<file path="src/rtl/tl_scratch_responder_pkg.sv">
// Shared TileLink-UL types for the scratchpad responder.
// Opcodes, D-channel bundle, FSM states and the byte-mask helper.
package tl_pkg;

   localparam logic [2:0] A_PUT_FULL = 3'd0;
   localparam logic [2:0] A_PUT_PART = 3'd1;
   localparam logic [2:0] A_ARITH    = 3'd2;
   localparam logic [2:0] A_LOGIC    = 3'd3;
   localparam logic [2:0] A_GET      = 3'd4;
   localparam logic [2:0] A_INTENT   = 3'd5;

   localparam logic [2:0] D_ACK      = 3'd0;
   localparam logic [2:0] D_ACK_DATA = 3'd1;
   localparam logic [2:0] D_HINT_ACK = 3'd2;

   typedef enum logic [1:0] {
      S_IDLE,
      S_READ,
      S_RESP
   } state_e;

   typedef struct packed {
      logic [2:0]  opcode;
      logic [1:0]  param;
      logic [3:0]  size;
      logic [2:0]  source;
      logic        sink;
      logic        denied;
      logic        corrupt;
      logic [63:0] data;
   } d_bundle_t;

   function automatic logic [7:0] byte_mask(
      input logic [3:0] size,
      input logic [2:0] lane
   );
      logic [7:0] m;
      case (size)
         4'd0:    m = 8'h01;
         4'd1:    m = 8'h03;
         4'd2:    m = 8'h0F;
         4'd3:    m = 8'hFF;
         default: m = 8'h00;
      endcase
      return m << lane;
   endfunction

endpackage

</file>
<file path="src/rtl/tl_scratch_responder_if.sv">
// TileLink-UL A/D channel bundle between a requester and the responder.
// The master drives A and d_ready; the slave drives D and a_ready.
interface tl_scratch_responder_if;

   logic        a_valid;
   logic        a_ready;
   logic [2:0]  a_bits_opcode;
   logic [2:0]  a_bits_param;
   logic [3:0]  a_bits_size;
   logic [2:0]  a_bits_source;
   logic [31:0] a_bits_address;
   logic [63:0] a_bits_data;
   logic        a_bits_corrupt;

   logic        d_valid;
   logic        d_ready;
   logic [2:0]  d_bits_opcode;
   logic [1:0]  d_bits_param;
   logic [3:0]  d_bits_size;
   logic [2:0]  d_bits_source;
   logic        d_bits_sink;
   logic        d_bits_denied;
   logic        d_bits_corrupt;
   logic [63:0] d_bits_data;

   modport master (
      output a_valid, a_bits_opcode, a_bits_param, a_bits_size,
      output a_bits_source, a_bits_address, a_bits_data, a_bits_corrupt,
      output d_ready,
      input  a_ready,
      input  d_valid, d_bits_opcode, d_bits_param, d_bits_size,
      input  d_bits_source, d_bits_sink, d_bits_denied, d_bits_corrupt,
      input  d_bits_data
   );

   modport slave (
      input  a_valid, a_bits_opcode, a_bits_param, a_bits_size,
      input  a_bits_source, a_bits_address, a_bits_data, a_bits_corrupt,
      input  d_ready,
      output a_ready,
      output d_valid, d_bits_opcode, d_bits_param, d_bits_size,
      output d_bits_source, d_bits_sink, d_bits_denied, d_bits_corrupt,
      output d_bits_data
   );

endinterface

</file>
<file path="src/rtl/tl_scratch_responder_ram.sv">
// Single-port synchronous scratch RAM, 64-bit words, byte write enables.
// Read data appears one cycle after an enabled access.
module scratch_ram_sp #(
   parameter  int DEPTH = 16,
   localparam int AW    = $clog2(DEPTH)
) (
   input  logic          clk_i,
   input  logic          en_i,
   input  logic [7:0]    we_i,
   input  logic [AW-1:0] addr_i,
   input  logic [63:0]   wdata_i,
   output logic [63:0]   rdata_o
);

   logic [63:0] mem_q [DEPTH];
   logic [63:0] rdata_q;

   always_ff @(posedge clk_i) begin
      if (en_i) begin
         for (int b = 0; b < 8; b++) begin
            if (we_i[b]) mem_q[addr_i][8*b +: 8] <= wdata_i[8*b +: 8];
         end
         rdata_q <= mem_q[addr_i];
      end
   end

   assign rdata_o = rdata_q;

endmodule

</file>
<file path="src/rtl/tl_scratch_responder.sv">
// TileLink-UL manager terminating a bus slot with a single-beat scratchpad.
// One request in flight; the D response is held until d_ready.
module tl_scratch_responder
   import tl_pkg::*;
#(
   parameter logic [31:0] BASE  = 32'h0000_0000,
   parameter int          DEPTH = 16
) (
   input  logic                 clock,
   input  logic                 reset,
   tl_scratch_responder_if.slave bus
);

   localparam int AW = $clog2(DEPTH);

   state_e        state_q, state_d;
   d_bundle_t     d_q, d_d;
   logic          accept;
   logic          aligned;
   logic          in_rng;
   logic          legal;
   logic          ram_en;
   logic [7:0]    ram_we;
   logic [63:0]   ram_rdata;
   logic [AW-1:0] ram_addr;
   logic          unused_param;

   assign unused_param = ^bus.a_bits_param;

   assign bus.a_ready = (state_q == S_IDLE) & ~reset;
   assign accept      = bus.a_valid & bus.a_ready;

   always_comb begin
      aligned = 1'b0;
      case (bus.a_bits_size)
         4'd0:    aligned = 1'b1;
         4'd1:    aligned = ~bus.a_bits_address[0];
         4'd2:    aligned = bus.a_bits_address[1:0] == 2'b0;
         4'd3:    aligned = bus.a_bits_address[2:0] == 3'b0;
         default: aligned = 1'b0;
      endcase
   end

   // BASE is window-aligned, so the upper bits alone decide membership
   assign in_rng   = bus.a_bits_address[31:AW+3] == BASE[31:AW+3];
   assign legal    = aligned & in_rng;
   assign ram_addr = bus.a_bits_address[AW+2:3];

   scratch_ram_sp #(.DEPTH(DEPTH)) u_ram (
      .clk_i   (clock),
      .en_i    (ram_en),
      .we_i    (ram_we),
      .addr_i  (ram_addr),
      .wdata_i (bus.a_bits_data),
      .rdata_o (ram_rdata)
   );

   always_comb begin
      state_d = state_q;
      d_d     = d_q;
      ram_en  = 1'b0;
      ram_we  = 8'h00;
      unique case (state_q)
         S_IDLE: begin
            if (accept) begin
               d_d        = '0;
               d_d.size   = bus.a_bits_size;
               d_d.source = bus.a_bits_source;
               state_d    = S_RESP;
               case (bus.a_bits_opcode)
                  A_GET: begin
                     d_d.opcode = D_ACK_DATA;
                     if (legal) begin
                        ram_en  = 1'b1;
                        state_d = S_READ;
                     end else begin
                        d_d.denied  = 1'b1;
                        d_d.corrupt = 1'b1;
                     end
                  end
                  A_PUT_FULL, A_PUT_PART: begin
                     d_d.opcode = D_ACK;
                     if (legal & ~bus.a_bits_corrupt) begin
                        ram_en = 1'b1;
                        ram_we = byte_mask(bus.a_bits_size,
                                           bus.a_bits_address[2:0]);
                     end else begin
                        d_d.denied = 1'b1;
                     end
                  end
                  A_ARITH, A_LOGIC: begin
                     d_d.opcode  = D_ACK_DATA;
                     d_d.denied  = 1'b1;
                     d_d.corrupt = 1'b1;
                  end
                  A_INTENT: d_d.opcode = D_HINT_ACK;
                  default: begin
                     d_d.opcode = D_ACK;
                     d_d.denied = 1'b1;
                  end
               endcase
            end
         end
         S_READ: begin
            d_d.data = ram_rdata;
            state_d  = S_RESP;
         end
         S_RESP: begin
            if (bus.d_ready) state_d = S_IDLE;
         end
      endcase
   end

   always_ff @(posedge clock) begin
      if (reset) begin
         state_q <= S_IDLE;
         d_q     <= '0;
      end else begin
         state_q <= state_d;
         d_q     <= d_d;
      end
   end

   assign bus.d_valid        = state_q == S_RESP;
   assign bus.d_bits_opcode  = d_q.opcode;
   assign bus.d_bits_param   = d_q.param;
   assign bus.d_bits_size    = d_q.size;
   assign bus.d_bits_source  = d_q.source;
   assign bus.d_bits_sink    = d_q.sink;
   assign bus.d_bits_denied  = d_q.denied;
   assign bus.d_bits_corrupt = d_q.corrupt;
   assign bus.d_bits_data    = d_q.data;

endmodule

</file>
<file path="src/flat_wrapper.sv">
// flat-port wrapper written by rule: the top's interface ports become plain ports
module tl_scratch_responder_flat import tl_pkg::*;
#(
   parameter logic [31:0] BASE  = 32'h0000_0000,
   parameter int          DEPTH = 16
)
  (clock, reset, bus_a_valid, bus_a_bits_opcode, bus_a_bits_param, bus_a_bits_size, bus_a_bits_source, bus_a_bits_address, bus_a_bits_data, bus_a_bits_corrupt, bus_d_ready, bus_a_ready, bus_d_valid, bus_d_bits_opcode, bus_d_bits_param, bus_d_bits_size, bus_d_bits_source, bus_d_bits_sink, bus_d_bits_denied, bus_d_bits_corrupt, bus_d_bits_data);
  tl_scratch_responder_if bus_i ();
  input  logic clock;
  input  logic reset;
  input wire logic [$bits(bus_i.a_valid)-1:0] bus_a_valid;
  input wire logic [$bits(bus_i.a_bits_opcode)-1:0] bus_a_bits_opcode;
  input wire logic [$bits(bus_i.a_bits_param)-1:0] bus_a_bits_param;
  input wire logic [$bits(bus_i.a_bits_size)-1:0] bus_a_bits_size;
  input wire logic [$bits(bus_i.a_bits_source)-1:0] bus_a_bits_source;
  input wire logic [$bits(bus_i.a_bits_address)-1:0] bus_a_bits_address;
  input wire logic [$bits(bus_i.a_bits_data)-1:0] bus_a_bits_data;
  input wire logic [$bits(bus_i.a_bits_corrupt)-1:0] bus_a_bits_corrupt;
  input wire logic [$bits(bus_i.d_ready)-1:0] bus_d_ready;
  output wire logic [$bits(bus_i.a_ready)-1:0] bus_a_ready;
  output wire logic [$bits(bus_i.d_valid)-1:0] bus_d_valid;
  output wire logic [$bits(bus_i.d_bits_opcode)-1:0] bus_d_bits_opcode;
  output wire logic [$bits(bus_i.d_bits_param)-1:0] bus_d_bits_param;
  output wire logic [$bits(bus_i.d_bits_size)-1:0] bus_d_bits_size;
  output wire logic [$bits(bus_i.d_bits_source)-1:0] bus_d_bits_source;
  output wire logic [$bits(bus_i.d_bits_sink)-1:0] bus_d_bits_sink;
  output wire logic [$bits(bus_i.d_bits_denied)-1:0] bus_d_bits_denied;
  output wire logic [$bits(bus_i.d_bits_corrupt)-1:0] bus_d_bits_corrupt;
  output wire logic [$bits(bus_i.d_bits_data)-1:0] bus_d_bits_data;
  assign bus_i.a_valid = bus_a_valid;
  assign bus_i.a_bits_opcode = bus_a_bits_opcode;
  assign bus_i.a_bits_param = bus_a_bits_param;
  assign bus_i.a_bits_size = bus_a_bits_size;
  assign bus_i.a_bits_source = bus_a_bits_source;
  assign bus_i.a_bits_address = bus_a_bits_address;
  assign bus_i.a_bits_data = bus_a_bits_data;
  assign bus_i.a_bits_corrupt = bus_a_bits_corrupt;
  assign bus_i.d_ready = bus_d_ready;
  assign bus_a_ready = bus_i.a_ready;
  assign bus_d_valid = bus_i.d_valid;
  assign bus_d_bits_opcode = bus_i.d_bits_opcode;
  assign bus_d_bits_param = bus_i.d_bits_param;
  assign bus_d_bits_size = bus_i.d_bits_size;
  assign bus_d_bits_source = bus_i.d_bits_source;
  assign bus_d_bits_sink = bus_i.d_bits_sink;
  assign bus_d_bits_denied = bus_i.d_bits_denied;
  assign bus_d_bits_corrupt = bus_i.d_bits_corrupt;
  assign bus_d_bits_data = bus_i.d_bits_data;
  tl_scratch_responder #(.BASE(BASE), .DEPTH(DEPTH)) u_core (.clock(clock), .reset(reset), .bus(bus_i));
endmodule
</file>
<file path="config.mk">
export PLATFORM = asap7
export DESIGN_NAME = tl_scratch_responder_flat
export DESIGN_NICKNAME = d
export VERILOG_FILES = /design/src/rtl/tl_scratch_responder_pkg.sv /design/src/rtl/tl_scratch_responder_if.sv /design/src/rtl/tl_scratch_responder_ram.sv /design/src/rtl/tl_scratch_responder.sv /design/src/flat_wrapper.sv
export SDC_FILE = /design/constraint.sdc
export NUM_CORES = 1
export LEC_CHECK = 0
export ABC_AREA = 1
export CAP_MARGIN = 10
export CORE_MARGIN = 0.75
export CORE_UTILIZATION = 60
export CORNER = TC
export DETAILED_ROUTE_END_ITERATION = 10
export DONT_BUFFER_PORTS = 1
export PLACE_DENSITY = 0.78
export SKIP_CTS_REPAIR_TIMING = 1
export SLEW_MARGIN = 40
export SYNTH_ARGS = -nofsm -noshare
export SYNTH_HDL_FRONTEND = slang
export SYNTH_SLANG_ARGS = --single-unit
</file>
<file path="constraint.sdc">
# times in ps, capacitances in fF
create_clock -name clock -period 756 [get_ports clock]
set_clock_uncertainty 10 [all_clocks]
set_input_delay 75.6 -clock clock [delete_from_list [all_inputs] [get_ports clock]]
set_output_delay 75.6 -clock clock [all_outputs]
set_load 1 [all_outputs]
</file>
==> run metrics, run 1 <==
Hold Crit Class primary input to flip-flop; Skew-Pair Late Insertion Delay 119 ps; crit path DAT 718 ps; layout net count 6838; # diodes 0; initial DRC count 1419; Worst-Margin Slew 243 ps; startpoint types flip-flop; Hold Path Sink u_core.u_ram.mem_q[11][31]$_DFFE_PP_; clock sinks 1165; register area share after synthesis 0.383; core area 1470 um2; htree depth 2; # DRC 0; cts bufs inserted 61; post-DR wirelength/cell 2.84 um; count of different cell masters after synthesis 34; first-pass GRT wire length 29700 um; Synth area leaders DFFHQNx1 (38%), NAND2x1 (13%), NAND3x1 (9.3%); vias in the first global route 50700; die extent in x 40.0 um; HPWL after DPL 12200 um; total power 3.45 mW; Leakage 855 nW; RR Endpoint u_core.u_ram.mem_q[10][8]$_DFFE_PP_; #FFs+latches synth 1165; cell total after placement 6864; pwr/cell area 3780 nW/um2; Initial Utilization 0.602; total routed wirelength 20300 um; DR vias/cell 8.28; Slew Limit Fails 0; Final Hold Viols 0; Max Fclk 1600 MHz; Die Span Y 40.0 um; final setup margin 131 ps; unrepaired setup endpoints after global routing no; remaining global-route overflow 0; Vias 59000; Worst Setup End Kind flip-flop; critical register-to-register path startpoint u_core.state_q[0]$_SDFFE_PP0P_; hold depth 3; clock slew at reported path FFs 22 ps; final worst path period need 626 ps; Total GRT Usage 0.147; Yosys top cell by area DFFHQNx1; maximum VDD drop 1990 uV; Die ar. 1600 um2; # port buffers 0; R2R cell count 10; share of layout cells above drive strength 1 0.110; Mapped Area 888 um2; MaxCap Viol Count 0; Syn Area/Cell 0.128 um2; flop2flop setup slack 131 ps; CTS tree done; I/O Pins 195; DR pass1 iterations 6; status finished, final reports clean; clk buf depth 3; CP Class flip-flop to flip-flop; Cell Rows 142; largest net degree at the start of global routing 136; Finish-stage setup viols 0; CTS root buf BUFx8; min-delay src bus_a_bits_data[31]; CP max FO 67; Area growth, synth to finish 3.04%; Core Util, Final 0.621; Final Cycle Share 0.827; Final GP Congestion 0.558; required time of the critical path 848 ps; Slew Limit Headroom 0.239; Final Non-Filler Cells 7132; Synth top area share 0.383; Gate Count Post-Synth 6953; antenna viol nets, final 0; synth warn 1; Fin Setup TNS 0 ps; pre-CTS setup slack 189 ps
[logic make-up after synthesis]
kind of cell	Yosys count	synth area share
compound gates	1774	0.230
buf+inv	1646	0.109
flops	1165	0.383
other cells	1	0.0000493
simple gates	2367	0.279
[registers in the layout (all words and copies together) (netlist names)]
name,count
u_core.u_ram.mem_q,1024
u_core.bus.d_bits_data,64
u_core.u_ram.rdata_o,64
u_core.bus.d_bits_size,4
u_core.bus.d_bits_source,3
u_core.bus.d_bits_opcode,2
u_core.state_q,2
u_core.bus.d_bits_corrupt,1
u_core.bus.d_bits_denied,1
[per-stage QoR]
step	hold slack (ps)	area, um2
2_1_floorplan	40.2	888
3_3_place_gp	41.7	859
3_5_place_dp	42.3	870
4_1_cts	-60.0	899
5_1_grt	0.737	915
6_report	0.639	915
[cell usage in the layout, fill, tap and decap left out, drive strengths merged, types with 85 or more instances in the layout]
master / count
AO22: 380
DFFHQN: 1165
AO21: 361
NAND2: 1343
INV: 1062
NOR2: 113
OA21: 101
BUF: 400
NAND3: 517
AND2: 85
OAI21: 647
OR3: 257
[cell type report]
cell class                      instances  area, um2
Clock buffer                           96       26.2
Clock inverter                         19       2.71
Fill cell                            7259        559
Inverter                             1047       46.4
Multi-Input combinational cell       4141        452
Sequential cell                      1165        340
Tap cell                              356       10.4
Tie cell                                4      0.175
Timing Repair Buffer                  304       37.6
[worst max-delay path, stage by stage, from the launching register on]
cell and delay [ps]:
DFFHQNx1 66, AND3x1 33, AND2x2 49, OAI21x1 16, BUFx3 39, NOR2x1 52, BUFx24 44, BUFx24 28
BUFx24 70, NAND3x1 51, NAND2x1 13
[power breakdown]
group	switching, mW	leakage (nW)	internal [mW]	total (mW)
Combinational	0.158	560	0.0542	0.213
Clock	0.671	43.2	0.747	1.42
Sequential	0.000876	253	1.82	1.82
Total	0.830	855	2.62	3.45
[cells in the mapped netlist (all sizes together)]
cell    instances
AO21          361
TIELO           1
DFFHQN       1165
OAI21         647
OR4             1
OA211           5
NOR2          113
OAI22          42
AOI21          82
NAND3         517
BUF           599
AO22          380
OR2             1
OA22           57
AOI22           7
AO221          27
OA21          101
AO32           65
AND3           47
NAND2        1343
INV          1047
OR3           257
NOR3            3
AND2           85
[routing by layer]
layer / track usage / vias to the layer above / wire length, um
M1: - / 22100 / -
M2: 0.348 / 32700 / 7110
M3: 0.306 / 3912 / 10100
M4: 0.0353 / 315 / 2610
M5: 0.0245 / 0 / 475
M6: 0 / 0 / 0
M7: 0 / - / 0
[how the worst max path moves through the flow]
stage                                      endpoint  cells after the start                           start  slack [ps]
2_1_floorplan   u_core.u_ram.mem_q[4][37]$_DFFE_PP_                     14           bus_a_bits_address[2]         355
3_3_place_gp     u_core.u_ram.mem_q[9][8]$_DFFE_PP_                     10                           reset         200
3_5_place_dp   u_core.u_ram.mem_q[13][11]$_DFFE_PP_                     12                           reset         189
4_1_cts        u_core.u_ram.mem_q[13][12]$_DFFE_PP_                     11  u_core.state_q[0]$_SDFFE_PP0P_         175
5_1_grt         u_core.u_ram.mem_q[5][12]$_DFFE_PP_                     11  u_core.state_q[0]$_SDFFE_PP0P_         126
6_report        u_core.u_ram.mem_q[10][8]$_DFFE_PP_                     10  u_core.state_q[0]$_SDFFE_PP0P_         131
Power figures use the tool's default switching activity.
==> run 2: changes to the inputs <==
--- a/config.mk
+++ b/config.mk
@@ -5,14 +5,14 @@
 export SDC_FILE = /design/constraint.sdc
 export NUM_CORES = 1
 export LEC_CHECK = 0
-export ABC_AREA = 1
+export ABC_AREA = 0
 export CAP_MARGIN = 10
 export CORE_MARGIN = 0.75
-export CORE_UTILIZATION = 60
+export CORE_UTILIZATION = 58
 export CORNER = TC
 export DETAILED_ROUTE_END_ITERATION = 10
 export DONT_BUFFER_PORTS = 1
-export PLACE_DENSITY = 0.78
+export PLACE_DENSITY = 0.79
 export SKIP_CTS_REPAIR_TIMING = 1
 export SLEW_MARGIN = 40
 export SYNTH_ARGS = -nofsm -noshare
==> constraint.sdc (replaced) <==
# times in ps, capacitances in fF
create_clock -name clock -period 575 [get_ports clock]
set_clock_uncertainty 10 [all_clocks]
set_input_delay 57.5 -clock clock [delete_from_list [all_inputs] [get_ports clock]]
set_output_delay 57.5 -clock clock [all_outputs]
set_load 1 [all_outputs]
==> run 2 against run 1 <==
  * The flow now finishes with violations (negative setup slack)
  * Sequential cell count is the same
  * Critical path depth grew 1
  * Die area fell by 4.0%
  * Sequential share of layout area is 2.6 points higher
  * Synthesized cell count is 4.5% lower
  * Core utilization fell by 1.5 points
  * Global-route usage increased by 0.25 points
  * Clock-buffer cell count rose by 3
==> run metrics, run 2 <==
htree depth 2; failing checks negative setup slack; Skew-Pair Late Insertion Delay 117 ps; Fin Hold WS 2.85 ps; startpoint types primary input; fill count 6925; pwr/cell area 5210 nW/um2; Area growth, synth to finish 3.91%; first-pass GRT wire length 29200 um; Critical Path, Cell by Cell BUFx24 -> BUFx24 -> BUFx24 -> BUFx24 -> BUFx24 -> BUFx24 -> BUFx24 -> OA211x2 -> OA33x2 -> AOI21x1 -> AOI21x1; Core Util, Final 0.605; Final Cycle Share 1.07; Final GP Congestion 0.592; CP max FO 130; register area share after synthesis 0.413; status complete, but fails checks; unrepaired setup endpoints after global routing no; Slew Limit Fails 0; Yosys top cell by area DFFHQNx1; Vias 61000; largest net degree at the start of global routing 220; Finish-stage setup viols 10; Worst path slowest cell OA211x2; most frequent cells in the layout DFFHQNx1 (1165), INVx1 (1001), AO21x1 (785); largest stage delay on the critical path 75 ps; Largest register FFs 1024; clock slew at reported path FFs 20 ps; crit-path leading delay family buffers and inverters; Die Span Y 39.2 um; Synth top area share 0.413; Top FF cell, synth DFFHQNx1; HPWL after DPL 13000 um; #FFs+latches synth 1165; Mapped Area 823 um2; cts bufs inserted 60; required time of the critical path 664 ps; Die ar. 1530 um2; post-DR wirelength/cell 3.00 um; wire length on M2 6940 um; DR pass1 iterations 5; Fin Setup TNS -284 ps; remaining global-route overflow 0; Total GRT Usage 0.149; Gate Count Post-Synth 6639; ys async rst share 0; most numerous cell on the critical path BUFx24; Final Hold Viols 0; Leakage 863 nW; flop2flop setup slack 121 ps; Worst-Margin Slew 261 ps; Hold Crit Class primary input to flip-flop; CTS root buf BUFx8; Syn Area/Cell 0.124 um2; initial DRC count 2220; I/O Pins 195; CTS tree done; # DRC 0; Synth area leaders DFFHQNx1 (41%), OA21x2 (9.6%), AO21x1 (8.4%); maximum VDD drop 4230 uV; core area 1410 um2; final worst path period need 614 ps; Worst Setup End Kind flip-flop; Initial Utilization 0.582; final setup margin -39.3 ps; count leader, synth DFFHQNx1; total routed wirelength 20600 um; M4 WL post-DR 3650 um; Slew Limit Headroom 0.183; clock sinks 1165; # diodes 0; antenna viol nets, final 0; layout net count 6607; # port buffers 0; total power 4.45 mW; CP bufs+invs 7; synth warn 1; most common cell after layout, fill and taps aside DFFHQNx1; crit path DAT 703 ps; pre-CTS setup slack 11.3 ps; M3 routed WL 9610 um; Cell Rows 139; CP Class primary input to flip-flop; die extent in x 39.2 um; vias in the first global route 50100; DR vias/cell 8.86; top cells by count, synth DFFHQNx1 (1165), INVx1 (1002), AO21x1 (786); Max Fclk 1630 MHz; Biggest register u_core.u_ram.mem_q; MaxCap Viol Count 0; share of layout cells above drive strength 1 0.313; clk buf depth 3; count of different cell masters after synthesis 31
-- run 2: where the power goes --
| group | leakage (nW) | internal (mW) | total, mW | switching [mW] |
|---|---|---|---|---|
| registers | 252 | 2.39 | 2.39 | 0.000868 |
| logic | 572 | 0.136 | 0.343 | 0.206 |
| clock network | 37.7 | 0.864 | 1.71 | 0.851 |
| total | 863 | 3.39 | 4.45 | 1.06 |
-- run 2: final timing paths --
path | startpoint | end | depth (start not counted)
worst max register to register | u_core.state_q[1]$_SDFFE_PP0P_ | u_core.u_ram.mem_q[6][23]$_DFFE_PP_ | 7
worst min register to register | u_core.u_ram.mem_q[10][34]$_DFFE_PP_ | u_core.u_ram.mem_q[10][34]$_DFFE_PP_ | 1
worst max-delay path | bus_a_bits_address[3] | u_core.u_ram.rdata_o[18]$_DFFE_PP_ | 11
worst min-delay path | bus_a_bits_data[38] | u_core.u_ram.mem_q[12][38]$_DFFE_PP_ | 3
-- run 2: tightest hold or removal path, cell delays in order --
cell,delay (ps)
INVx1,32
AND4x1,29
AOI21x1,9
-- run 2: logic make-up after synthesis --
| group | count (synthesis) | synth area share |
|---|---|---|
| flip-flops | 1165 | 0.413 |
| buffers and inverters | 1641 | 0.111 |
| AO/OA/AOI/OAI | 2659 | 0.343 |
| AND/OR/NAND/NOR | 1173 | 0.133 |
| other | 1 | 0.0000532 |
-- run 2: area by class of cell --
cell class / instances / area (um2) / area share
Clock buffer: 99 / 23.8 / 0.0279
Clock inverter: 11 / 1.53 / 0.00179
Inverter: 1003 / 43.9 / 0.0514
Multi-Input combinational cell: 3832 / 392 / 0.459
Sequential cell: 1165 / 340 / 0.397
Tap cell: 348 / 10.1 / 0.0119
Tie cell: 4 / 0.175 / 0.000205
Timing Repair Buffer: 427 / 43.6 / 0.0510
-- run 2: per-stage QoR --
stage | instances | cell area [um2]
floorplan | 6642 | 823
global placement | 6432 | 796
detailed placement | 6442 | 799
CTS | 6552 | 824
global route | 6889 | 855
finish | 6889 | 855
-- run 2: routing by layer --
layer	part of all wire	track usage
M2	0.34	0.360
M3	0.47	0.290
M4	0.18	0.0621
M5	0.021	0.0210
M6	0.00039	0
M7	0	0
==> run 3: changes to the inputs <==
--- a/config.mk
+++ b/config.mk
@@ -8,13 +8,15 @@
 export ABC_AREA = 0
 export CAP_MARGIN = 10
 export CORE_MARGIN = 0.75
-export CORE_UTILIZATION = 58
+export CORE_UTILIZATION = 57
 export CORNER = TC
 export DETAILED_ROUTE_END_ITERATION = 10
 export DONT_BUFFER_PORTS = 1
-export PLACE_DENSITY = 0.79
+export PLACE_DENSITY = 0.78
 export SKIP_CTS_REPAIR_TIMING = 1
 export SLEW_MARGIN = 40
 export SYNTH_ARGS = -nofsm -noshare
 export SYNTH_HDL_FRONTEND = slang
+export SYNTH_HIERARCHICAL = 1
+export SYNTH_MINIMUM_KEEP_SIZE = 0
 export SYNTH_SLANG_ARGS = --single-unit
--- a/constraint.sdc
+++ b/constraint.sdc
@@ -3,4 +3,4 @@
 set_clock_uncertainty 10 [all_clocks]
 set_input_delay 57.5 -clock clock [delete_from_list [all_inputs] [get_ports clock]]
 set_output_delay 57.5 -clock clock [all_outputs]
-set_load 1 [all_outputs]
+set_load 10 [all_outputs]
==> run 3 against run 2 <==
  * The flow now finishes without violations
  * Hold slack improved by 7.5 ps
  * Sequential cell count stayed put
  * Synthesized cell count is 8.0% lower
  * Clock power increased by 2%
  * Final cell count fell by 5.0%
==> run metrics, run 3 <==
status finished, final reports clean; Worst Setup End Kind flip-flop; required time of the critical path 658 ps; initial DRC count 1259; ys async rst share 0; fill count 6727; crit path DAT 619 ps; maximum VDD drop 3860 uV; Top FF cell, synth DFFHQNx1; Final Cycle Share 0.933; synth warn 34; MaxCap Viol Count 0; CTS root buf BUFx8; Mapped Area 774 um2; Syn Area/Cell 0.127 um2; antenna viol nets, final 0; clock sinks 1165; htree depth 2; Cell Rows 136; unrepaired setup endpoints after global routing no; CTS tree done; total routed wirelength 16900 um; Die ar. 1470 um2; # DRC 0; register area share after synthesis 0.439; pre-CTS setup slack 13.6 ps; Skew-Pair Late Insertion Delay 116 ps; DR vias/cell 8.23; Synth top area share 0.439; Max Fclk 1860 MHz; Finish-stage setup viols 0; pwr/cell area 5430 nW/um2; remaining global-route overflow 0; post-DR wirelength/cell 2.58 um; Total GRT Usage 0.124; Slew Limit Headroom 0.166; Fin Setup TNS 0 ps; final worst path period need 536 ps; Final Hold Viols 0; largest net degree at the start of global routing 219; Vias 53900; Area growth, synth to finish 5.11%; layout net count 6270; most common cell after layout, fill and taps aside DFFHQNx1; clock slew at reported path FFs 18 ps; CP max FO 41; Initial Utilization 0.572; cell total after placement 6021; HPWL after DPL 9650 um; count of different cell masters after synthesis 31; die extent in x 38.3 um; final setup margin 38.5 ps; Biggest register u_core/u_ram/mem_q; # diodes 0; Die Span Y 38.3 um; Yosys top cell by area DFFHQNx1; startpoint types primary input; #FFs+latches synth 1165; Hold Crit Class primary input to flip-flop; CP Class primary input to flip-flop; share of layout cells above drive strength 1 0.302; vias in the first global route 44400; Largest register FFs 1024; core area 1350 um2; top cells by count, synth DFFHQNx1 (1165), NAND2x1 (1114), AO21x1 (665); # port buffers 0; Worst-Margin Slew 267 ps; first-pass GRT wire length 24000 um; I/O Pins 195; clk buf depth 3; most frequent cells in the layout DFFHQNx1 (1165), NAND2x1 (1114), AO21x1 (665); Gate Count Post-Synth 6108; Synth area leaders DFFHQNx1 (44%), NAND2x1 (13%), OA21x2 (8.6%); Slew Limit Fails 0; DR pass1 iterations 5; cts bufs inserted 60; count leader, synth DFFHQNx1; Leakage 826 nW; Final GP Congestion 0.560; Final Non-Filler Cells 6547
## run 3: cell count changes after synthesis, sizes merged, moves of 257 or more
cell / change
NAND2: +511
INV: -400
AOI21: -318
AND3: +316
AND4: -313
NOR2: +257
## run 3: area by class of cell
class                   count  area [um2]  area share
multi-input cells        3837         367       0.452
well taps                 341        9.94      0.0122
flip-flops and latches   1165         340       0.418
inverters                 603        26.5      0.0325
clock inverters            13        1.28     0.00158
clock buffers              99        24.7      0.0304
tie cells                   4       0.175    0.000215
repair buffers            485        43.6      0.0536
## run 3: critical path, stage by stage
cell	delay, ps
BUFx24	21
BUFx2	18
BUFx2	25
BUFx24	31
INVx1	32
AND4x1	41
AND3x2	40
OA21x2	32
BUFx6f	32
AND2x2	76
NAND2x1	72
NAND2x1	28
OA21x2	25
BUFx2	19
## run 3: final timing paths
check	from	end	slack, ps	cells past startpoint
hold reg to reg	u_core/u_ram/mem_q[10][28]$_DFFE_PP_	u_core/u_ram/mem_q[10][28]$_DFFE_PP_	55	2
hold / removal	bus_a_bits_data[25]	u_core/u_ram/mem_q[15][25]$_DFFE_PP_	10	4
setup / recovery	reset	u_core/u_ram/mem_q[5][35]$_DFFE_PP_	39	14
setup reg to reg	u_core/state_q[1]$_SDFFE_PP0P_	u_core/u_ram/mem_q[5][45]$_DFFE_PP_	71	9
## run 3: logic make-up after synthesis
kind of cell	count (synthesis)	share of synthesized area
other cells	1	0.0000565
simple gates	1937	0.223
buf+inv	1105	0.0861
flops	1165	0.439
compound gates	1900	0.252
## run 3: power breakdown
group          switching, mW  internal (mW)  leakage, nW
registers            0.00130           2.39          250
clock network          0.842          0.904         39.5
logic                  0.163          0.112          537
## run 3: stage by stage
| stage | instance area, um2 | power, mW | utilization | hold WS [ps] |
|---|---|---|---|---|
| floorplan | 774 | 2.68 | - | 53.6 |
| global route | 813 | 4.49 | 0.601 | 1.90 |
| finish | 813 | 4.42 | 0.601 | 10.4 |
| global placement | 752 | 2.66 | 0.556 | 54.8 |
| detailed placement | 754 | 2.67 | 0.558 | 47.9 |
| CTS | 780 | 4.33 | 0.577 | -79.9 |
## run 3: routing by layer
metal  share of wire  global-route usage  wire (um)
M4              0.12              0.0229       1950
M3              0.49               0.254       8320
M6                 0                   0          0
M2              0.37               0.312       6330
M7                 0                   0          0
M5             0.018              0.0163        299
